## src/rtl/cyber_pkg.sv

```systemverilog
// Shared types and constants for the cyber_player computer opponent.
package cyber_pkg;
  typedef enum logic [1:0] {IDLE, HOLD, RELEASE} cyber_state_t;

  localparam int CYBER_LFSR_W   = 10;
  // 1-based Fibonacci tap positions (x^10 + x^7)
  localparam int LFSR_TAP_A     = 10;
  localparam int LFSR_TAP_B     = 7;
  localparam int CYBER_TICK_DIV = 25_000_000;
endpackage

```

## src/rtl/cyber_player_if.sv

```systemverilog
// Game-side bus of the cyber opponent. CYBER_LEVEL_OUT_EN adds key_level.
interface cyber_player_if #(parameter int LFSR_W = cyber_pkg::CYBER_LFSR_W);
  logic              enable;
  logic [LFSR_W-2:0] threshold;
  logic              press;
  logic              busy;
`ifdef CYBER_LEVEL_OUT_EN
  logic              key_level;
  modport master (input enable, threshold, output press, busy, key_level);
  modport slave  (output enable, threshold, input press, busy, key_level);
`else
  modport master (input enable, threshold, output press, busy);
  modport slave  (output enable, threshold, input press, busy);
`endif
endinterface

```

## src/rtl/lfsr10.sv

```systemverilog
// XNOR Fibonacci LFSR, taps 10,7. Resets to zero; all-ones is the unreachable lockup state.
module lfsr10 import cyber_pkg::*; #(
  parameter int W = CYBER_LFSR_W
) (
  input  logic         clk,
  input  logic         reset,
  input  logic         adv,
  output logic [W-1:0] out
);
  always_ff @(posedge clk) begin
    if (reset)    out <= '0;
    else if (adv) out <= {out[W-2:0], ~(out[LFSR_TAP_A-1] ^ out[LFSR_TAP_B-1])};
  end
endmodule

```

## src/rtl/cyber_player.sv

```systemverilog
// Computer opponent: emits one-cycle press strobes at an LFSR/threshold-driven rate.
// Optional macro CYBER_LEVEL_OUT_EN exposes the raw virtual key level.
module cyber_player import cyber_pkg::*; #(
  parameter int LFSR_W      = CYBER_LFSR_W,
  parameter int TICK_DIV    = CYBER_TICK_DIV,
  parameter int PRESS_TICKS = 2
) (
  input  logic clk,
  input  logic reset,
  cyber_player_if.master bus
);
  localparam int DW = (TICK_DIV > 1) ? $clog2(TICK_DIV) : 1;
  localparam int HW = (PRESS_TICKS > 1) ? $clog2(PRESS_TICKS) : 1;

  logic [DW-1:0]     div_cnt;
  logic              tick;
  logic [LFSR_W-1:0] lfsr;
  logic              win;
  cyber_state_t      state, state_n;
  logic [HW-1:0]     hold_cnt, hold_n;
  logic              press_n, press_q, busy_q;

  assign tick = (div_cnt == DW'(TICK_DIV - 1));

  always_ff @(posedge clk) begin
    if (reset)     div_cnt <= '0;
    else if (tick) div_cnt <= '0;
    else           div_cnt <= div_cnt + 1'b1;
  end

  lfsr10 #(.W(LFSR_W)) u_lfsr (.clk(clk), .reset(reset), .adv(tick), .out(lfsr));

  // Decision uses the value before this tick's advance.
  assign win = ({1'b0, bus.threshold} > lfsr);

  always_comb begin
    state_n = state;
    hold_n  = hold_cnt;
    press_n = 1'b0;
    if (!bus.enable) begin
      state_n = IDLE;
      hold_n  = '0;
    end else if (tick) begin
      case (state)
        IDLE: if (win) begin
          state_n = HOLD;
          hold_n  = HW'(PRESS_TICKS - 1);
          press_n = 1'b1;
        end
        HOLD: if (hold_cnt == '0) state_n = RELEASE;
              else                hold_n  = hold_cnt - 1'b1;
        RELEASE: state_n = IDLE;
        default: state_n = IDLE;
      endcase
    end
  end

  always_ff @(posedge clk) begin
    if (reset) begin
      state    <= IDLE;
      hold_cnt <= '0;
      press_q  <= 1'b0;
      busy_q   <= 1'b0;
    end else begin
      state    <= state_n;
      hold_cnt <= hold_n;
      press_q  <= press_n;
      busy_q   <= (state_n != IDLE);
    end
  end

  assign bus.press = press_q;
  assign bus.busy  = busy_q;

`ifdef CYBER_LEVEL_OUT_EN
  logic key_q;
  always_ff @(posedge clk) begin
    if (reset) key_q <= 1'b0;
    else       key_q <= (state_n == HOLD);
  end
  assign bus.key_level = key_q;
`endif
endmodule

```

## src/flat_wrapper.sv

```systemverilog
// flat-port wrapper written by rule: the top's interface ports become plain ports
module cyber_player_flat import cyber_pkg::*;
#(
  parameter int LFSR_W      = CYBER_LFSR_W,
  parameter int TICK_DIV    = CYBER_TICK_DIV,
  parameter int PRESS_TICKS = 2
)
  (clk, reset, bus_enable, bus_threshold, bus_press, bus_busy);
  cyber_player_if #(.LFSR_W(LFSR_W)) bus_i ();
  input  logic clk;
  input  logic reset;
  input wire logic [$bits(bus_i.enable)-1:0] bus_enable;
  input wire logic [$bits(bus_i.threshold)-1:0] bus_threshold;
  output wire logic [$bits(bus_i.press)-1:0] bus_press;
  output wire logic [$bits(bus_i.busy)-1:0] bus_busy;
  assign bus_i.enable = bus_enable;
  assign bus_i.threshold = bus_threshold;
  assign bus_press = bus_i.press;
  assign bus_busy = bus_i.busy;
  cyber_player #(.LFSR_W(LFSR_W), .TICK_DIV(TICK_DIV), .PRESS_TICKS(PRESS_TICKS)) u_core (.clk(clk), .reset(reset), .bus(bus_i));
endmodule
```

## config.mk

```make
export PLATFORM = asap7
export DESIGN_NAME = cyber_player_flat
export DESIGN_NICKNAME = d
export VERILOG_FILES = /design/src/rtl/cyber_pkg.sv /design/src/rtl/cyber_player_if.sv /design/src/rtl/lfsr10.sv /design/src/rtl/cyber_player.sv /design/src/flat_wrapper.sv
export SDC_FILE = /design/constraint.sdc
export NUM_CORES = 1
export LEC_CHECK = 0
export ABC_AREA = 1
export BUFFER_PORTS_ARGS = -buffer_cell BUFx2_ASAP7_75t_R
export CORE_ASPECT_RATIO = 0.6
export CORE_MARGIN = 0.5
export CORE_UTILIZATION = 49
export CORNER = WC
export DETAILED_ROUTE_END_ITERATION = 7
export GPL_TIMING_DRIVEN = 0
export PLACE_DENSITY = 0.66
export SLEW_MARGIN = 20
export SYNTH_ARGS = -nofsm -noshare
export SYNTH_HDL_FRONTEND = slang
export SYNTH_SLANG_ARGS = --single-unit
```

## constraint.sdc

```tcl
# times in ps, capacitances in fF
create_clock -name clk -period 460 [get_ports clk]
set_input_delay 69 -clock clk [delete_from_list [all_inputs] [get_ports clk]]
set_output_delay 69 -clock clk [all_outputs]
set_load 2 [all_outputs]
```

### Yosys cells after proc, flatten, opt, wreduce, memory -nomap -nowiden

Cells that the tools add are included.
W data, S select, Z words.

| word-level totals | value |
|---|---|
| register bits after elaboration | 40 |
| bits of input ports | 12 |
| output and inout port bits | 2 |
| word-level logic and storage cells | 33 |

| operators by class | value |
|---|---|
| $add $sub $neg | 2 |
| order comparisons | 1 |
| equality and inequality tests | 3 |
| muxes and demuxes | 9 |
| bitwise logic cells | 5 |
| reductions and logical operators | 7 |

Operators by type and width:

| operator | count |
|---|---|
| $add A25 B1 Y25 const B | 1 |
| $eq A25 B25 Y1 const B | 1 |
| $gt A9 B10 Y1 | 1 |
| $mux W2 | 4 |
| $not A1 Y1 | 4 |
| $pmux W2 S2 | 1 |
| $reduce_bool A2 Y1 | 2 |
| $reduce_or A2 Y1 | 2 |
| $reduce_or A4 Y1 | 1 |
| $mux W1 | 3 |
| $reduce_and A3 Y1 | 1 |
| $eq A2 B1 Y1 const B | 1 |
| $logic_not A2 Y1 | 1 |
| $ne A2 B1 Y1 const B | 1 |
| $pmux W1 S2 | 1 |
| $sub A1 B1 Y1 const B | 1 |
| $xor A1 B1 Y1 | 1 |

### Logic depth before layout (Yosys ltp)

| logic depth | value |
|---|---|
| depth in word-level cells | 6 |
| depth in mapped cells | 10 |
| depth with buffers taken out | 10 |

### Hierarchy

From an unflattened synthesis, not the netlist that was laid out.

| unflattened totals | value |
|---|---|
| cell total of the unflattened synthesis | 296 |
| area, all modules | 37.252 sq um |

Modules (own cells, without submodules):

| module | times used | cells an instance | area each (sq um) | sequential area each (sq um) |
|---|---|---|---|---|
| cyber_player | 1 | 251 | 30.793 | 8.748 |
| lfsr10 | 1 | 45 | 6.459 | 2.916 |

### Worst setup path before layout

OpenSTA, ideal clock, no wires.

| timing | value |
|---|---|
| path kind | register to register |
| start | register u_core.div_cnt[0] |
| end | register u_core.div_cnt[4] |
| setup time | 29.0 ps |
| arrival time | 416.0 ps |
| required time | 431.0 ps |
| setup slack | 15.1 ps |
| stages on the path, launching flop included | 10 |
| path buffers | 1 |
| clock period less this slack | 444.9 ps |
| cell sequence | DFFHQNx1 NOR2x2 NAND3x2 NOR3x2 NAND2x2 INVx3 NAND2x2 AND2x4 BUFx6f AND3x4 |

| between the ends | value |
|---|---|
| word-level cells in the longest chain between the ends | 2 |
| elaborated cells between the ends (all ways) | 3 |
| classes of those cells | 1 x add/sub; 1 x eq/ne; 1 x reduce/logical |

RTL lines:

| element | line | text |
|---|---|---|
| from (decl) | cyber_player.sv:15 | `logic [DW-1:0] div_cnt;` |
| from (signal assigned) | cyber_player.sv:28 | `else div_cnt <= div_cnt + 1'b1;` |
| parallel branches: the longest is 2 deep, another holds $add A25 B1 Y25 | - |  |

Parallel ways; which one is timed is not known.
A chain may end at the register's enable or synchronous reset.

### Worst setup path in the final report

| timing | value |
|---|---|
| start | register u_core.div_cnt[2] |
| end | register u_core.div_cnt[12] |

The elaborated chain is that of the path after synthesis.

==> impl_metrics.csv <==
group,metric,value,unit
cells_and_area,drive_above_1_share,28.9,%
timing,worst_pin_slew,109,ps
pwr,intPower,0.000111,W
timing,finalCriticalPeriod,440,ps
die,rows,24,
setup_path,crit_top_cell,"NAND2x2",
pwr,power_frac_seq,56.6,%
detailed_routing,vias,2226,
setup_path,crit_family,"simple AND/OR/NAND/NOR gates",
pwr,total_power,0.000145,W
cells_and_area,area_growth,11.5,%
setup_path,cp-endpoint,"u_core.div_cnt[12]$_SDFF_PP0_",
timing,rsz0062_at_grt,"false",
global_routing,grt_pass1_vias,2044,
setup_path,r2r_end,"u_core.div_cnt[12]$_SDFF_PP0_",
pwr,powerDensity,3660,nW/um^2
detailed_routing,ant_nets,0,
timing,setup_viol,0,
setup_path,r2r_slack,20,ps
timing,final-hold-violation-count,0,
detailed_routing,finalWirelength,538,um
placed_design,dp_hpwl,422,um
timing,slew_headroom,65.9,%
setup_path,cp_slowest_cell,"DFFHQNx1",
pwr,power_switching_share,22.7,%
die,die_w,12.0,um
timing,fin_crit_sh,95.7,%
placed_design,port_buffers,13,
die,start_util,50.1,%
cells_and_area,fin_nets,316,
setup_path,critPathBufInv,3,
cells_and_area,nFillCells,386,
clocking,clk_pin_slew_worst_paths,36,ps
detailed_routing,avgRoutedWirePerCell,1.52,um
pwr,power.static_leakage,477,nW
die,dieArea,90.9,um^2
global_routing,overflow,0,
clocking,cts_tree,"done",
worst_hold_path,hp-start,"reset",
setup_path,startpoint_type,"flop",
die,core,70.7,um^2
setup_path,path_class,"flop to flop",
clocking,clockBufferDepth,2,
setup_path,path_cells,"INVx1 -> NAND3x2 -> NOR3x2 -> NAND2x2 -> INVx3 -> NAND2x2 -> AND2x4 -> BUFx6f -> AND3x4",
setup_path,r2r_cells,9,
pwr,clock_power_share,35.6,%
pwr,ir_drop,0.00201,V
synthesis,yosysSeqAreaShare,32.9,%
detailed_routing,drt_iter0_drc,48,
global_routing,grt_max_degree,13,
pwr,p_comb_share,7.8,%
synthesis,synth_cells,274,
die,pin_count,14,
detailed_routing,routed_via_density,6.31,
clocking,cts_htree_levels,2,
setup_path,critPathMaxFanout,10,
synthesis,ys_seq_elements,40,
pwr,p_sw,0.0000329,W
placed_design,routabilityCongestion,0.520,
detailed_routing,post-route-drc-count,0,
synthesis,ys_types,32,
setup_path,rr_startpoint,"u_core.div_cnt[2]$_SDFF_PP0_",
timing,slew_violations,0,
setup_path,cp.arrival,503,ps
timing,finalClockSkew,4.78,ps
setup_path,cp.required,522,ps
setup_path,worst-path-stages,9,
status,status,"completed",
flow_run,drv_cap,0,
die,die_h,7.59,um
timing,max_freq,2270,MHz
placed_design,placed_area,37.8,um^2
worst_hold_path,hp-class,"input port to flop",
cells_and_area,insertedDiodeCount,0,
clocking,cts_inserted_buffers,5,
clocking,clk_latency,81,ps
clocking,cts_sinks,40,
synthesis,synthesis.area,35.4,um^2
global_routing,grt_pass1_wl,905,um
cells_and_area,fin_area,39.5,um^2
global_routing,track_usage,7.83,%
synthesis,syn-num-nets,286,
clocking,cts_root_buf,"BUFx4",
detailed_routing,dr.pass1.iters,3,
synthesis,syn_avg_cell_area,0.129,um^2
setup_path,cp-startpoint,"u_core.div_cnt[2]$_SDFF_PP0_",
setup_path,cp-end-kind,"flop",
setup_path,cpPeakStageDelay,101,ps
synthesis,ys_warn_count,1,
-- routing by layer --
| layer | track usage [%] | up-vias | routed length (um) |
|---|---|---|---|
| M4 | 2.71 | 17 | 36 |
| M1 | - | 945 | - |
| M5 | 1.82 | 0 | 10 |
| M7 | 0 | - | 0 |
| M2 | 22.1 | 1184 | 278 |
| M6 | 0 | 0 | 0 |
| M3 | 11.8 | 80 | 212 |
-- flip-flops by register name, summed over array words and instances (netlist names) --
| register | cells |
|---|---|
| u_core.bus.press | 1 |
| u_core.hold_cnt | 1 |
| u_core.div_cnt | 25 |
| u_core.bus.busy | 1 |
| u_core.state | 2 |
| u_core.u_lfsr.out | 10 |
-- kinds of logic (layout without fill, tap and decap cells) --
logic type      after synthesis  after routing  synth area share (%)
simple gates                124            124                  39.6
flops                        40             40                  32.9
xor+xnor                     10             10                  4.53
fa+ha+maj                     2              2                 0.741
compound gates               47             47                  14.9
buf+inv                      51             82                  7.33
-- tightest hold or removal path: stages --
cell	delay, ps
BUFx2	22
INVx1	21
AND3x1	28
-- area by class of cell --
class | instances | area [um^2] | share of cell area (%)
Clock buffer | 7 | 0.787 | 1.99
Tap cell | 48 | 1.40 | 3.54
Sequential cell | 40 | 11.7 | 29.5
Multi-Input combinational cell | 183 | 21.3 | 53.9
Inverter | 47 | 2.14 | 5.43
Timing Repair Buffer | 23 | 1.68 | 4.25
Clock inverter | 1 | 0.0729 | 0.185
Buffer | 4 | 0.452 | 1.14
-- worst min-delay path by stage --
stage,cells after the start,endpoint
2_1_floorplan,1,u_core.hold_cnt$_SDFFE_PP0P_
3_3_place_gp,1,u_core.hold_cnt$_SDFFE_PP0P_
3_5_place_dp,1,u_core.hold_cnt$_SDFFE_PP0P_
4_1_cts,3,u_core.div_cnt[5]$_SDFF_PP0_
5_1_grt,3,u_core.div_cnt[7]$_SDFF_PP0_
6_report,3,u_core.div_cnt[7]$_SDFF_PP0_
-- cells in the mapped netlist, drive strengths merged --
| master | count | area share [%] |
|---|---|---|
| NAND2 | 26 | 6.9 |
| OR5 | 1 | 0.33 |
| AO21 | 13 | 3.2 |
| MAJ | 2 | 0.74 |
| AOI21 | 20 | 6.6 |
| OAI22 | 2 | 0.82 |
| AND4 | 4 | 1.2 |
| AND3 | 24 | 8.2 |
| NOR3 | 8 | 4.4 |
| AND2 | 13 | 3.4 |
| OA21 | 3 | 0.86 |
| XOR2 | 10 | 4.5 |
| NOR2 | 26 | 7.1 |
| NAND3 | 11 | 5.3 |
| OR2 | 2 | 0.49 |
| OR3 | 6 | 1.5 |
| INV | 47 | 6.0 |
| DFFHQN | 40 | 33 |
| AO31 | 1 | 0.66 |
| OA22 | 1 | 0.41 |
| OR4 | 3 | 0.86 |
| BUF | 4 | 1.3 |
| OAI21 | 7 | 2.3 |
-- cell usage in the layout, fill, tap and decap left out, types with 2 or more instances in the layout --
master | synthesis | layout
OA21x2 | 3 | 3
BUFx4 | 0 | 5
DFFHQNx1 | 40 | 40
NAND3x2 | 1 | 2
NOR3x2 | 2 | 2
OR4x1 | 3 | 3
XOR2x2 | 10 | 10
AND3x4 | 7 | 7
AND3x1 | 17 | 17
MAJx2 | 2 | 2
AO21x1 | 13 | 13
NOR2x2 | 4 | 4
OR2x2 | 2 | 2
OAI22x1 | 2 | 2
OAI21x1 | 7 | 7
NOR2x1 | 22 | 22
NAND2x1 | 23 | 23
BUFx6f | 2 | 2
INVx3 | 3 | 4
AOI21x1 | 20 | 20
AND4x1 | 4 | 4
NAND2x2 | 3 | 3
AND2x2 | 12 | 12
NOR3x1 | 6 | 6
OR3x1 | 6 | 6
BUFx2 | 1 | 25
NAND3x1 | 10 | 9
INVx1 | 44 | 44
-- power groups by stage --
stage | registers [W] | clock network (W) | logic (W)
final | 0.0000819 | 0.0000515 | 0.0000113
after global routing | 0.0000818 | 0.0000553 | 0.0000118
after CTS | 0.0000819 | 0.0000523 | 0.0000110
after detailed placement | 0.0000853 | 0 | 0.0000107
after global placement | 0.0000852 | 0 | 0.0000107
after floorplan | 0.0000852 | 0 | 0.00000825
-- repair_timing --
| action | 4_1_cts | 5_1_grt |
|---|---|---|
| pin swaps | 3 | 4 |
| setup buffers | 3 | 7 |
| gates resized for setup | 1 | 0 |
| endpoints found under the setup margin | 28 | 27 |
| hold buffers | 0 | 0 |
| gates cloned | 0 | 0 |
-- per-stage QoR --
stage                     utilization (%)  std cells  worst slack [ps]  hold slack [ps]  setup TNS (ps)
after global routing                 55.9        353             0.655             33.2               0
after detailed placement             53.4        335             -18.9             84.4            -332
after floorplan                         -        274              15.1             80.3               0
after global placement               53.4        335             -14.8             83.4            -218
final                                55.9        353              19.7             33.8               0
after CTS                            55.2        346              1.38             31.9               0
(Power assumes the default switching activity.)
